File: config.mk
export PLATFORM = asap7
export DESIGN_NAME = mux2_arbiter
export DESIGN_NICKNAME = d
export VERILOG_FILES = /design/src/rtl/mux2_arb_pkg.sv /design/src/rtl/mux2_arb_hold_cnt.sv /design/src/rtl/mux2_arbiter.sv
export SDC_FILE = /design/constraint.sdc
export NUM_CORES = 1
export LEC_CHECK = 0
export BUFFER_PORTS_ARGS = -buffer_cell BUFx2_ASAP7_75t_R
export CORE_UTILIZATION = 44
export CORNER = TC
export CTS_CLUSTER_SIZE = 30
export DETAILED_ROUTE_END_ITERATION = 7
export PLACE_DENSITY_LB_ADDON = 0.3
export REMOVE_ABC_BUFFERS = 1
export SYNTH_ARGS = -nofsm -noshare
export SYNTH_HDL_FRONTEND = slang
export SYNTH_SLANG_ARGS = --single-unit
File: constraint.sdc
# times in ps, capacitances in fF
create_clock -name clk -period 550 [get_ports clk]
set_input_delay 110 -clock clk [delete_from_list [all_inputs] [get_ports clk]]
set_output_delay 110 -clock clk [all_outputs]
set_load 5 [all_outputs]
File: src/rtl/mux2_arb_pkg.sv
// rtl/mux2_arb_pkg.sv - shared types and constants for the 2:1 mux arbiter
package mux2_arb_pkg;

    typedef enum logic [1:0] {
        ST_IDLE   = 2'd0,
        ST_GRANT0 = 2'd1,
        ST_GRANT1 = 2'd2,
        ST_DEAD   = 2'd3
    } arb_state_e;

    // Hold counter is sized for the largest legal MAX_HOLD so every build shares one width.
    localparam int MAX_HOLD_LIMIT = 255;
    localparam int HOLD_W         = $clog2(MAX_HOLD_LIMIT + 1);
    localparam int DEAD_W         = 2;

    localparam logic [1:0] GNT_RST  = 2'b00;
    localparam logic       SEL_RST  = 1'b0;
    localparam logic       LAST_RST = 1'b1;

    function automatic logic [1:0] onehot2(input logic idx);
        return idx ? 2'b10 : 2'b01;
    endfunction

endpackage

File: src/rtl/mux2_arb_hold_cnt.sv
// rtl/mux2_arb_hold_cnt.sv - saturating grant-length counter with clear and at-limit flag
module mux2_arb_hold_cnt
    import mux2_arb_pkg::*;
#(
    parameter int MAX_HOLD = 8
) (
    input  logic              clk,
    input  logic              rst,
    input  logic              clr_i,
    input  logic              inc_i,
    output logic [HOLD_W-1:0] cnt_o,
    output logic              at_limit_o
);

    localparam logic [HOLD_W-1:0] LIMIT = HOLD_W'(MAX_HOLD);
    localparam logic [HOLD_W-1:0] ONE   = HOLD_W'(1);

    logic [HOLD_W-1:0] cnt_q;
    logic [HOLD_W-1:0] cnt_d;

    // clr together with inc restarts the count at one: a new owner's first cycle.
    always_comb begin
        cnt_d = cnt_q;
        if (clr_i) begin
            cnt_d = inc_i ? ONE : '0;
        end else if (inc_i && (cnt_q != LIMIT)) begin
            cnt_d = cnt_q + ONE;
        end
    end

    always_ff @(posedge clk) begin
        if (rst) begin
            cnt_q <= '0;
        end else begin
            cnt_q <= cnt_d;
        end
    end

    assign cnt_o      = cnt_q;
    assign at_limit_o = (cnt_q == LIMIT);

endmodule

File: src/rtl/mux2_arbiter.sv
// rtl/mux2_arbiter.sv - round-robin owner sequencer with dead gap for a 2:1 mux
// Optional forced release after MAX_HOLD cycles: define MUX2_ARB_HOLD_LIMIT_EN.
module mux2_arbiter
    import mux2_arb_pkg::*;
#(
    parameter int MAX_HOLD    = 8,
    parameter int DEAD_CYCLES = 1
) (
    input  logic       clk,
    input  logic       rst,
    input  logic [1:0] req,
    output logic [1:0] gnt,
    output logic       sel,
    output logic       busy,
    output logic       last
);

    if ((MAX_HOLD < 2) || (MAX_HOLD > MAX_HOLD_LIMIT)) begin : g_bad_max_hold
        $error("mux2_arbiter: MAX_HOLD out of range 2..255");
    end
    if ((DEAD_CYCLES < 0) || (DEAD_CYCLES > 3)) begin : g_bad_dead_cycles
        $error("mux2_arbiter: DEAD_CYCLES out of range 0..3");
    end

    localparam logic [DEAD_W-1:0] DEAD_LAST = DEAD_W'((DEAD_CYCLES > 0) ? (DEAD_CYCLES - 1) : 0);
    localparam logic [DEAD_W-1:0] DEAD_ONE  = DEAD_W'(1);

    arb_state_e        state_q, state_d;
    logic [1:0]        gnt_q, gnt_d;
    logic              sel_q, sel_d;
    logic              busy_q, busy_d;
    logic              last_q, last_d;
    logic [DEAD_W-1:0] dead_cnt_q, dead_cnt_d;
    logic              target_q, target_d;

    logic              cur_owner;
    logic              force_rel;
    logic              grant_en;
    logic              grant_idx;

    assign cur_owner = (state_q == ST_GRANT1);

`ifdef MUX2_ARB_HOLD_LIMIT_EN
    logic              hold_clr;
    logic              hold_inc;
    logic              hold_at_limit;
    logic [HOLD_W-1:0] hold_cnt;

    assign hold_inc = (state_d == ST_GRANT0) || (state_d == ST_GRANT1);
    assign hold_clr = ((state_q == ST_GRANT0) || (state_q == ST_GRANT1)) && (state_d != state_q);

    mux2_arb_hold_cnt #(
        .MAX_HOLD (MAX_HOLD)
    ) u_hold_cnt (
        .clk        (clk),
        .rst        (rst),
        .clr_i      (hold_clr),
        .inc_i      (hold_inc),
        .cnt_o      (hold_cnt),
        .at_limit_o (hold_at_limit)
    );

    // A saturated owner only yields when the other side is actually waiting.
    assign force_rel = hold_at_limit && req[~cur_owner] &&
                       ((state_q == ST_GRANT0) || (state_q == ST_GRANT1));
`else
    assign force_rel = 1'b0;
`endif

    always_comb begin
        state_d    = state_q;
        dead_cnt_d = dead_cnt_q;
        target_d   = target_q;
        grant_en   = 1'b0;
        grant_idx  = sel_q;

        unique case (state_q)
            ST_IDLE: begin
                if (req == 2'b11) begin
                    grant_en  = 1'b1;
                    grant_idx = ~last_q;
                end else if (req != 2'b00) begin
                    grant_en  = 1'b1;
                    grant_idx = req[1];
                end
            end
            ST_GRANT0, ST_GRANT1: begin
                if (!req[cur_owner] || force_rel) begin
                    if (req[~cur_owner]) begin
                        if (DEAD_CYCLES == 0) begin
                            grant_en  = 1'b1;
                            grant_idx = ~cur_owner;
                        end else begin
                            state_d    = ST_DEAD;
                            target_d   = ~cur_owner;
                            dead_cnt_d = '0;
                        end
                    end else begin
                        state_d = ST_IDLE;
                    end
                end
            end
            ST_DEAD: begin
                if (dead_cnt_q == DEAD_LAST) begin
                    // Target gave up during the gap: fall back to the previous owner if still asking.
                    if (req[target_q]) begin
                        grant_en  = 1'b1;
                        grant_idx = target_q;
                    end else if (req[~target_q]) begin
                        grant_en  = 1'b1;
                        grant_idx = ~target_q;
                    end else begin
                        state_d = ST_IDLE;
                    end
                end else begin
                    dead_cnt_d = dead_cnt_q + DEAD_ONE;
                end
            end
            default: state_d = ST_IDLE;
        endcase

        if (grant_en) begin
            state_d = grant_idx ? ST_GRANT1 : ST_GRANT0;
        end

        gnt_d  = 2'b00;
        if ((state_d == ST_GRANT0) || (state_d == ST_GRANT1)) begin
            gnt_d = onehot2(state_d == ST_GRANT1);
        end
        sel_d  = grant_en ? grant_idx : sel_q;
        last_d = grant_en ? grant_idx : last_q;
        busy_d = (state_d != ST_IDLE);
    end

    always_ff @(posedge clk) begin
        if (rst) begin
            state_q    <= ST_IDLE;
            gnt_q      <= GNT_RST;
            sel_q      <= SEL_RST;
            busy_q     <= 1'b0;
            last_q     <= LAST_RST;
            dead_cnt_q <= '0;
            target_q   <= 1'b0;
        end else begin
            state_q    <= state_d;
            gnt_q      <= gnt_d;
            sel_q      <= sel_d;
            busy_q     <= busy_d;
            last_q     <= last_d;
            dead_cnt_q <= dead_cnt_d;
            target_q   <= target_d;
        end
    end

    assign gnt  = gnt_q;
    assign sel  = sel_q;
    assign busy = busy_q;
    assign last = last_q;

endmodule

* After elaboration in Yosys (flattened, before gate mapping)
Cells that the tools add are included.
Operators by class: add/subtract/negate cells 1, $lt $le $gt $ge 4, eq/ne operators 9, mux-type cells 33, bitwise gates (word level) 5, reduce and logical (&&, ||, !) cells 10
Operators with widths (number):
- two-way mux 2 bit | 11
- two-way mux 1 bit | 18
- == test 2 bit (second input constant) | 4
- < comparator 1 x 2 -> 1 bit (second input constant) | 4
- one-hot mux 2 bit (2 select lines) | 2
- inequality test 2 bit (second input constant) | 3
- nonzero test 2 bit | 3
- inverter 1 bit | 5
- == test 2 x 1 -> 1 bit (second input constant) | 2
- zero test 2 bit | 2
- one-hot mux 1 bit (2 select lines) | 2
- AND reduction 4 bit | 1
- OR reduction 2 bit | 2
- AND reduction 3 bit | 1
- adder 2 x 1 -> 2 bit (second input constant) | 1
- logical OR 1 bit | 1
Word-level totals: flip-flop bits (word level) 10, input bits 4, output and inout bits 5, word-level logic and storage cells 69

* Longest topological paths before layout
Gate-level depths: netlist (run 1).
depth in word-level cells 13, mapped depth 6

* Worst setup path before layout (run 1)
No wires, ideal clock.
kind input-to-reg, from input port req[1], to register busy_q, in the netlist busy, arrival 246.4 ps, required time 528.6 ps, slack 282.2 ps, stages 6, path through BUFx4f > INVx2 > AO21x1 > OA211x2 > AO21x1 > AOI21x1
Between the ends: longest elaborated chain between the ends 9, elaborated cells on any way between the ends 31, classes of those cells eq/ne (1); mux (28); reduce/logical (2)
Ends and longest elaborated chain:
- from (decl) | RTL line mux2_arbiter.sv:11 | input logic [1:0] req,
- two-way mux 1 bit (implied by the code) (2 in series) | RTL line mux2_arbiter.sv:109 | end else if (req[~target_q]) begin
- two-way mux 1 bit | RTL line mux2_arbiter.sv:109
- two-way mux 1 bit | RTL line mux2_arbiter.sv:106 | if (req[target_q]) begin
- two-way mux 1 bit | RTL line mux2_arbiter.sv:104 | if (dead_cnt_q == DEAD_LAST) begin
- one-hot mux 1 bit (2 select lines) | RTL line mux2_arbiter.sv:77 | unique case (state_q)
- two-way mux 2 bit | RTL line mux2_arbiter.sv:123 | state_d = grant_idx ? ST_GRANT1 : ST_GRANT0;
- two-way mux 2 bit * | RTL line mux2_arbiter.sv:122 | if (grant_en) begin
- nonzero test 2 bit * | RTL line mux2_arbiter.sv:132 | busy_d = (state_d != ST_IDLE);
- to (signal assigned) | RTL line mux2_arbiter.sv:148 | busy_q <= busy_d;
- to (decl) | RTL line mux2_arbiter.sv:31 | logic busy_q, busy_d;
Mark *: on every way between the ends. The rest lies on a longest branch, timed or not. The select of a mux whose other input is x is not followed. A chain may end at the register's enable or synchronous reset.

* Worst setup path in the final report (run 1)
from register last_q, in the netlist last, to output port last
RTL lines:
- from (decl) | RTL line mux2_arbiter.sv:32 | logic last_q, last_d;
- from (signal assigned) | RTL line mux2_arbiter.sv:149 | last_q <= last_d;
- to (decl) | RTL line mux2_arbiter.sv:15 | output logic last
No word-level cell between the ends.

==> results of run 1 <==
## critical path: cells and delay by family (launching register included)
| family | cells | cell delay, ps |
|---|---|---|
| buf+inv | 2 | 42 |
| flops | 1 | 61 |
## metal layers
metal,vias to the layer above,share of wire (%),routed length (um)
M7,-,0,0
M1,240,-,-
M6,0,0,0
M2,302,34,42
M5,0,3.2,4
M3,33,52,65
M4,9,9.6,12
## area by class of cell
type,instances,area [um2],share of cell area [%]
Inverter,12,0.539,5.59
Tap cell,30,0.875,9.06
Sequential cell,10,2.92,30.2
Multi-Input combinational cell,43,4.52,46.8
Timing Repair Buffer,8,0.583,6.04
Clock buffer,3,0.219,2.27
## power by group through the flow
stage | logic [mW] | clock network (mW) | registers (mW)
2_1_floorplan | 0.0119 | 0 | 0.0267
3_3_place_gp | 0.0151 | 0 | 0.0270
3_5_place_dp | 0.0152 | 0 | 0.0270
4_1_cts | 0.0153 | 0.0127 | 0.0262
5_1_grt | 0.0158 | 0.0134 | 0.0263
6_report | 0.0152 | 0.0126 | 0.0262
## stage by stage
stage	cells	util, %	worst slack [ps]	instance area, um2	total power [mW]
CTS	106	55.2	297	9.65	0.0541
detailed placement	103	53.9	263	9.43	0.0422
floorplan	65	-	309	7.98	0.0386
global placement	103	53.9	265	9.43	0.0421
global route	106	55.2	293	9.65	0.0555
finish	106	55.2	298	9.65	0.0540
## Yosys cell counts
master    count  area (um2)
AO221x1       1       0.146
BUFx4f        1       0.117
OR4x1         1       0.102
INVx1        11       0.481
XOR2x2        1       0.160
NAND2x1       5       0.437
BUFx2         2       0.146
AOI21x1       2       0.233
AOI211x1      2       0.350
INVx2         1      0.0583
BUFx6f        1       0.146
NOR2x1        6       0.525
AO32x1        1       0.117
AND2x2        2       0.175
AND2x4        2       0.292
AND4x1        1       0.102
OAI21x1       1       0.117
DFFHQNx1     10        2.92
OR3x1         1      0.0875
OA211x2       1       0.117
NOR2x2        1       0.146
AO21x1        8       0.700
OA21x2        7       0.714
## kinds of logic (layout without fill, tap and decap cells)
kind of cell / after synthesis / in the layout / synth area share, %
AND/OR/NAND/NOR: 19 / 19 / 22.3
XOR/XNOR: 1 / 1 / 1.91
flip-flops: 10 / 10 / 34.8
buffers and inverters: 16 / 23 / 11.3
AO/OA/AOI/OAI: 23 / 23 / 29.7
## sequential cells by signal (all words and copies together) (netlist names)
register	cells
dead_cnt_q	2
gnt	2
state_q	2
busy	1
last	1
sel	1
target_q	1
## how the worst min path moves through the flow
stage / slack [ps] / to / startpoint / depth (start not counted)
2_1_floorplan: 56 / sel / sel / 1
3_3_place_gp: 60 / sel / sel / 1
3_5_place_dp: 59 / sel / sel / 1
4_1_cts: 60 / sel / sel / 1
5_1_grt: 60 / sel / sel / 1
6_report: 59 / sel / sel / 1
==> reports/metrics.csv, run 1 <==
stage,metric,value,unit
grt,grt_pass1_wl,216,um
setup_path,crit_path_start_kind,flop,
clock_network,cts_setup_buffers,0,
clock_network,cts_max_level,1,
setup_path,path_cells,INVx1 > BUFx2,
grt,grt_usage,4.08,%
setup_path,r2r_start,state_q[0],
power_and_ir_drop,ir_worst_vdd,1.22,mV
grt,gr-max-usage-layer,M3,
timing,holdWs,58.9,ps
timing,clock-skew-final,2.23,ps
routing,first_iter_violations,8,
place,place_congestion,0.478,
power_and_ir_drop,power_frac_seq,48.5,%
worst_hold_path,hp-class,flop to flop,
setup_path,critical_path_class,flop to output port,
power_and_ir_drop,clockPowerShare,23.4,%
clock_network,cts_tree,built,
grt,grt_use_m3,8.77,%
final_layout,diodes,0,
setup_path,rr_worst_depth,5,
setup_path,cp-endpoint,last,
setup_path,crit_fanout,3,
clock_network,numCtsBuffers,3,
yosys,synth_area_per_cell,0.121,um2
die,ios,9,
yosys,yosys_warnings,1,
setup_path,crit_path_end_kind,output port,
timing,worst_pin_slew,84.9,ps
yosys,yosysSeqAreaShare,34.8,%
status,status,"finished, final reports clean",
clock_network,cts_sinks,10,
timing,setup_violations,0,
grt,grt_overflow,0,
yosys,synth_area,8.38,um2
setup_path,slowest_delay,61,ps
clock_network,hold_buffers,0,
routing,via_per_inst,5.51,
final_layout,fin_nets,82,
final_layout,final_cell_mix,"INVx1, BUFx2, DFFHQNx1",
timing,max_slew_margin,73.5,%
die,core,17.5,um2
routing,drc,0,
grt,m4_usage,1.94,%
power_and_ir_drop,p_int,0.0364,mW
setup_path,rrSetupSlack,309,ps
yosys,synth.distinct_cells,23,
grt,m2_usage,7.41,%
setup_path,startpoint,last,
yosys,synth-seq-cells,10,
place,place_hpwl,100,um
power_and_ir_drop,p_leak,7.48,nW
final_layout,area_delta_synth_final,15.1,%
place,numPortBuffers,8,
routing,vias,584,
power_and_ir_drop,pwr-share-comb,28.1,%
power_and_ir_drop,power.density,5590,nW/um2
setup_path,worstPathRequired,440,ps
timing,rsz0062_at_grt,no,
clock_network,clk_pin_slew_worst_paths,19,ps
grt,grt_pass1_vias,579,
die,die_w,6.37,um
setup_path,critPathSlowestCell,DFFHQNx1,
timing,finalHoldViolCount,0,
clock_network,post_cts_resized,0,
final_layout,num-fill-cells,91,
routing,ant_nets,0,
timing,min_period,252,ps
clock_network,clk_path_buf_depth,2,
final_layout,post_route_cells_drive_above_1_share,34.2,%
timing,fin_setup_tns,0,ps
timing,period_share,45.8,%
die,dieArea,40.5,um2
setup_path,r2r-end,busy,
power_and_ir_drop,p_switching,0.0176,mW
routing,wl,125,um
setup_path,crit_arrival,142,ps
die,initial_core_util,47.9,%
grt,grt_max_degree,10,
timing,fmax,3970,MHz
yosys,netlist_instances,69,
die,placementRows,15,
clock_network,clk-insertion-delay-late,39,ps
timing,maxSlewViolCount,0,
clock_network,root_buffer,BUFx2,
die,die_y,6.37,um
power_and_ir_drop,swShare,32.6,%
routing,dr.pass1.iters,2,
routing,routedWlPerCell,1.18,um
run,max_cap_violations,0,
No activity file was read; power rests on OpenSTA's default activity.
==> inputs of run 2 (changes only) <==
Settings changed: ABC_AREA set to 1.
Clock period 550 ps to 210 ps, I/O delays scaled along.
==> reports/metrics.csv, run 2 <==
stage,metric,value,unit,change
clock_network,cts_tree,built,,unchanged
yosys,synth_area,10.1,um2,was 8.38 um2
place,place_congestion,0.477,,was 0.478
yosys,yosysSeqAreaShare,28.7,%,was 34.8%
grt,grt_pass1_vias,797,,was 579
yosys,netlist_instances,91,,was 69
timing,setup_violations,7,,was 0
yosys,yosysMostFrequentCell,INVx1,,unchanged
yosys,synth_area_per_cell,0.112,um2,was 0.121 um2
power_and_ir_drop,p_leak,12.9,nW,was 7.48 nW
clock_network,cts_max_level,1,,unchanged
power_and_ir_drop,p_switching,0.112,mW,was 0.0176 mW
place,dp_slack,-33.0,ps,was 263 ps
grt,gr-max-usage-layer,M2,,was M3
routing,vias,739,,was 584
yosys,synth_common_cells,"INVx1, NOR2x1, NAND2x1",,"was INVx1, DFFHQNx1, AO21x1"
timing,worst_pin_slew,57.6,ps,was 84.9 ps
timing,period_share,112,%,
routing,wl,167,um,was 125 um
die,core,21.8,um2,was 17.5 um2
final_layout,area_delta_synth_final,35.9,%,was 15.1%
power_and_ir_drop,ir_worst_vdd,5.63,mV,was 1.22 mV
yosys,yosysTopAreaCellShare,28.7,%,was 34.8%
final_layout,post_route_cells_drive_above_1_share,43.8,%,was 34.2%
grt,grt_use_m3,11.3,%,was 8.77%
yosys,synth.distinct_cells,20,,was 23
setup_path,crit_arrival,263,ps,was 142 ps
die,dieArea,46.3,um2,was 40.5 um2
setup_path,startpoint,state_q[1],,was last
die,die_w,6.80,um,was 6.37 um
run,max_cap_violations,0,,unchanged
setup_path,crit_path_start_kind,flop,,unchanged
power_and_ir_drop,clockPowerShare,16.0,%,was 23.4%
clock_network,numCtsBuffers,3,,unchanged
routing,first_iter_violations,13,,was 8
setup_path,crit_path_end_kind,flop,,was output port
timing,fmax,4260,MHz,
yosys,synthFlopType,DFFHQNx1,,unchanged
timing,finalHoldViolCount,0,,unchanged
routing,drc,0,,unchanged
timing,rsz0062_at_grt,yes,,was no
power_and_ir_drop,p_int,0.158,mW,was 0.0364 mW
clock_network,clk_pin_slew_worst_paths,22,ps,was 19 ps
setup_path,rr_worst_depth,7,,was 5
setup_path,rrSetupSlack,-25,ps,was 309 ps
power_and_ir_drop,power_frac_seq,31.4,%,was 48.5%
yosys,yosys_warnings,1,,unchanged
die,ios,9,,unchanged
timing,max_slew_margin,82.0,%,was 73.5%
die,placementRows,17,,was 15
grt,grt_overflow,0,,unchanged
setup_path,r2r_start,state_q[1],,was state_q[0]
yosys,synth_top_area_cell,DFFHQNx1,,unchanged
power_and_ir_drop,pwr-share-comb,52.6,%,was 28.1%
place,place_hpwl,140,um,was 100 um
clock_network,clk_path_buf_depth,2,,unchanged
timing,min_period,235,ps,
grt,grt_max_degree,7,,was 10
clock_network,root_buffer,BUFx2,,unchanged
power_and_ir_drop,swShare,41.6,%,was 32.6%
power_and_ir_drop,power.density,19600,nW/um2,was 5590 nW/um2
status,status,"complete, but fails checks",,"was finished, final reports clean"
routing,ant_nets,0,,unchanged
yosys,synth.top_cells.by_area,"DFFHQNx1, NOR2x1, NAND2x1",,"was DFFHQNx1, OA21x2, AO21x1"
power_and_ir_drop,power.total,0.270,mW,was 0.0540 mW
final_layout,layout_commonest_cell,BUFx3,,
place,numPortBuffers,8,,unchanged
clock_network,clk-insertion-delay-late,40,ps,was 39 ps
status,violations,negative setup slack,,
timing,maxSlewViolCount,0,,unchanged
routing,routedWlPerCell,1.08,um,was 1.18 um
die,die_y,6.80,um,was 6.37 um
setup_path,r2r-end,gnt[1],,was busy
yosys,synth-seq-cells,10,,unchanged
setup_path,cp-endpoint,gnt[1],,was last
final_layout,num-fill-cells,134,,was 91
grt,grt_pass1_wl,314,um,was 216 um
final_layout,diodes,0,,unchanged
timing,fin_ws,-24.8,ps,was 298 ps
routing,dr.pass1.iters,2,,unchanged
worst_hold_path,hp-class,input port to flop,,was flop to flop
setup_path,critical_path_class,flop to flop,,was flop to output port
setup_path,worstPathRequired,239,ps,was 440 ps
grt,m2_usage,11.7,%,was 7.41%
final_layout,fin_nets,126,,was 82
grt,grt_usage,5.54,%,was 4.08%
yosys,synthArstFlopShare,0,%,unchanged
final_layout,final_cell_mix,"BUFx3, INVx1, NOR2x1",,"was INVx1, BUFx2, DFFHQNx1"
grt,m4_usage,2.19,%,was 1.94%
die,initial_core_util,46.5,%,was 47.9%
timing,clock-skew-final,3.05,ps,was 2.23 ps
clock_network,cts_sinks,10,,unchanged
routing,via_per_inst,4.77,,was 5.51
setup_path,crit_fanout,3,,unchanged
-- run 2: cell count changes in the layout (fill, tap and decap cells not counted), sizes merged, moves of 5 or more --
| cell | before | now |
|---|---|---|
| INV | 12 | 24 |
| NOR2 | 7 | 16 |
| AO21 | 8 | 3 |
| BUF | 11 | 31 |
| NAND2 | 5 | 13 |
-- run 2: repair_timing --
item                       CTS  global route
pin swaps                   14             5
hold endpoints to repair     0             0
setup endpoints to repair    8             8
setup buffers                2             0
gates resized for setup      4             0
hold buffers                 0             0
-- run 2: worst min-delay path by stage --
stage          slack [ps]  endpoint  startpoint  cells after the start
5_1_grt                15  target_q         rst                      2
3_5_place_dp           61  target_q         rst                      2
4_1_cts                14  target_q         rst                      2
2_1_floorplan          39  target_q         rst                      1
3_3_place_gp           61  target_q         rst                      2
6_report               15  target_q         rst                      2
-- run 2: through the flow --
| step | instance area, um2 | util (%) | hold slack, ps | instances | TNS (ps) |
|---|---|---|---|---|---|
| 6_report | 13.8 | 63.2 | 15.1 | 155 | -113 |
| 5_1_grt | 13.8 | 63.2 | 14.7 | 155 | -174 |
| 4_1_cts | 13.8 | 63.2 | 13.9 | 155 | -120 |
| 3_5_place_dp | 13.1 | 60.2 | 60.9 | 149 | -207 |
| 3_3_place_gp | 13.1 | 60.2 | 60.7 | 149 | -196 |
| 2_1_floorplan | 10.1 | - | 39.2 | 90 | -135 |
-- run 2: routing by layer --
| layer | wire (um) | vias to the layer above |
|---|---|---|
| M2 | 67 | 381 |
| M6 | 0 | 0 |
| M3 | 84 | 22 |
| M7 | 0 | - |
| M4 | 11 | 5 |
| M5 | 3 | 0 |
| M1 | - | 331 |
-- run 2: cell type report --
class | instances | area (um2) | area share (%)
tap | 34 | 0.991 | 7.19
timing repair buffer | 27 | 2.30 | 16.7
sequential | 10 | 2.93 | 21.2
inverter | 24 | 1.15 | 8.35
clock buffer | 4 | 0.335 | 2.43
multi-input combinational | 56 | 6.08 | 44.1
-- run 2: cells by family (layout without fill, tap and decap cells) --
logic type / Yosys count / count (layout) / share of synthesized area [%]
compound gates: 17 / 17 / 18.7
flops: 10 / 10 / 28.7
simple gates: 39 / 39 / 40.7
buf+inv: 25 / 55 / 11.9
-- run 2: power groups by stage --
stage          combinational (mW)  clock (mW)  sequential, mW
2_1_floorplan              0.0997           0          0.0902
3_3_place_gp                0.135           0          0.0875
3_5_place_dp                0.135           0          0.0876
4_1_cts                     0.143      0.0439          0.0847
5_1_grt                     0.149      0.0455          0.0854
6_report                    0.142      0.0432          0.0847
-- run 2: critical path, stage by stage, from the launching register on --
cell      delay, ps
DFFHQNx2         71
BUFx6f           26
AND2x4           22
AOI211x1         26
INVx1            16
AOI21x1          22
OAI21x1          23
NOR2x1           17
==> inputs of run 3 (changes only) <==
Settings changed: CORE_ASPECT_RATIO set to 1.1.
==> reports/metrics.csv, run 3 (synthesis gave the netlist of run 2 again) <==
stage,metric,value,unit,change
final_layout,final_cell_mix,"BUFx3, INVx1, NOR2x1",,unchanged
timing,holdWs,14.5,ps,was 15.1 ps
timing,maxSlewViolCount,0,,unchanged
final_layout,diodes,0,,unchanged
routing,ant_nets,0,,unchanged
power_and_ir_drop,power.density,19400,nW/um2,was 19600 nW/um2
clock_network,cts_sinks,10,,unchanged
die,dieArea,46.3,um2,about the same
clock_network,clk_path_buf_depth,2,,unchanged
place,place_congestion,0.478,,was 0.477
power_and_ir_drop,p_leak,13.8,nW,was 12.9 nW
power_and_ir_drop,p_int,0.165,mW,was 0.158 mW
power_and_ir_drop,clockPowerShare,14.9,%,was 16.0%
final_layout,layout_commonest_cell,BUFx3,,unchanged
timing,clock-skew-final,2.39,ps,was 3.05 ps
final_layout,num-fill-cells,126,,was 134
status,violations,negative setup slack,,unchanged
setup_path,startpoint,state_q[1],,unchanged
run,max_cap_violations,0,,unchanged
worst_hold_path,hp-class,input port to flop,,unchanged
setup_path,cp-endpoint,gnt[1],,unchanged
die,initial_core_util,46.0,%,was 46.5%
die,ios,9,,unchanged
clock_network,numCtsBuffers,3,,unchanged
grt,grt_overflow,0,,unchanged
clock_network,cts_tree,built,,unchanged
timing,min_period,236,ps,was 235 ps
timing,setup_violations,8,,was 7
routing,via_per_inst,4.69,,was 4.77
die,core,22.0,um2,was 21.8 um2
setup_path,critical_path_class,flop to flop,,unchanged
clock_network,root_buffer,BUFx2,,unchanged
setup_path,rrSetupSlack,-26,ps,was -25 ps
grt,grt_max_degree,7,,unchanged
clock_network,hold_buffers,0,,unchanged
setup_path,worstPathRequired,238,ps,was 239 ps
setup_path,crit_path_end_kind,flop,,unchanged
status,status,"complete, but fails checks",,unchanged
clock_network,clk_pin_slew_worst_paths,20,ps,was 22 ps
setup_path,crit_arrival,265,ps,was 263 ps
timing,rsz0062_at_grt,yes,,unchanged
routing,routedWlPerCell,1.10,um,was 1.08 um
power_and_ir_drop,pwr-share-comb,53.6,%,was 52.6%
timing,max_slew_margin,81.6,%,was 82.0%
die,placementRows,18,,was 17
die,die_y,7.04,um,was 6.80 um
routing,drc,0,,unchanged
routing,vias,745,,was 739
place,numPortBuffers,8,,unchanged
timing,finalHoldViolCount,0,,unchanged
timing,period_share,113,%,was 112%
grt,grt_usage,5.00,%,was 5.54%
power_and_ir_drop,p_switching,0.119,mW,was 0.112 mW
power_and_ir_drop,ir_worst_vdd,5.77,mV,was 5.63 mV
final_layout,post_route_cells_drive_above_1_share,50.4,%,was 43.8%
setup_path,crit_path_start_kind,flop,,unchanged
final_layout,layout.cells.non_filler,159,,was 155
setup_path,rr_worst_depth,7,,unchanged
grt,grt_pass1_wl,295,um,was 314 um
clock_network,clk-insertion-delay-late,39,ps,was 40 ps
routing,first_iter_violations,3,,was 13
final_layout,area_delta_synth_final,44.0,%,was 35.9%
die,die_w,6.58,um,was 6.80 um
timing,fin_ws,-26.5,ps,was -24.8 ps
timing,fin_setup_tns,-168,ps,was -113 ps
setup_path,r2r_start,state_q[1],,unchanged
place,dp.cells,150,,was 149
routing,dr.pass1.iters,2,,unchanged
place,place_hpwl,141,um,was 140 um
routing,wl,175,um,was 167 um
grt,grt_pass1_vias,761,,was 797
power_and_ir_drop,power_frac_seq,31.5,%,was 31.4%
final_layout,fin_util,66.3,%,was 63.2%
setup_path,crit_fanout,5,,was 3
power_and_ir_drop,swShare,41.9,%,was 41.6%
setup_path,r2r-end,gnt[1],,unchanged
timing,fmax,4230,MHz,was 4260 MHz
clock_network,cts_max_level,1,,unchanged
power_and_ir_drop,power.total,0.284,mW,was 0.270 mW
final_layout,fin_nets,128,,was 126
timing,worst_pin_slew,58.8,ps,was 57.6 ps
run 3: cell types whose count changed in the layout (fill, tap and decap cells not counted), moves of 2 or more:
cell and change:
NAND2x2 +2, NAND3x1 -2, NAND2x1 -2, NAND3x2 +2
BUFx3 +2
run 3: final cells by class:
cell class / instances / area (um2) / area share [%]
clock buffers: 4 / 0.335 / 2.30
inverters: 24 / 1.15 / 7.88
multi-input cells: 56 / 6.65 / 45.5
flip-flops and latches: 10 / 2.95 / 20.2
well taps: 36 / 1.05 / 7.19
repair buffers: 29 / 2.48 / 17.0
run 3: per-stage QoR:
| step | setup WS [ps] | instance area (um2) |
|---|---|---|
| 2_1_floorplan | -29.1 | 10.1 |
| 3_3_place_gp | -35.7 | 13.1 |
| 3_5_place_dp | -38.0 | 13.1 |
| 4_1_cts | -26.7 | 13.8 |
| 5_1_grt | -33.9 | 14.6 |
| 6_report | -26.5 | 14.6 |
run 3: routing by layer:
layer	wire (um)	global-route usage [%]	share of wire (%)
M2	68	10.4	39
M3	90	10.4	51
M4	12	1.38	6.9
M5	4	2.03	2.3
M6	0	0	0
M7	0	0	0
run 3: repair_timing:
action / CTS / global route
gates resized for setup: 2 / 9
hold endpoints to repair: 0 / 0
setup endpoints to repair: 8 / 9
setup buffers: 3 / 3
pin swaps: 4 / 19
run 3: worst min-delay path by stage:
stage               from       end  slack, ps  depth (start not counted)
floorplan            rst  target_q         39                          1
global placement     rst  target_q         59                          2
detailed placement   rst  target_q         60                          2
CTS                  rst  target_q         14                          2
global route         rst  target_q         14                          2
finish               rst  target_q         15                          2
run 3: power groups by stage:
stage	Clock, mW	Combinational, mW	Sequential (mW)
floorplan	0	0.0997	0.0902
global placement	0	0.129	0.0908
detailed placement	0	0.131	0.0910
CTS	0.0431	0.135	0.0894
global route	0.0444	0.159	0.0904
finish	0.0424	0.152	0.0894
run 3: worst max-delay path, cell delays in order, from the launching register on:
cell      delay (ps)
DFFHQNx2          78
NOR2x2            29
NAND2x2           15
AOI21x1           28
INVx2             13
AOI21x1           22
OAI21x1           23
NOR2x1            16
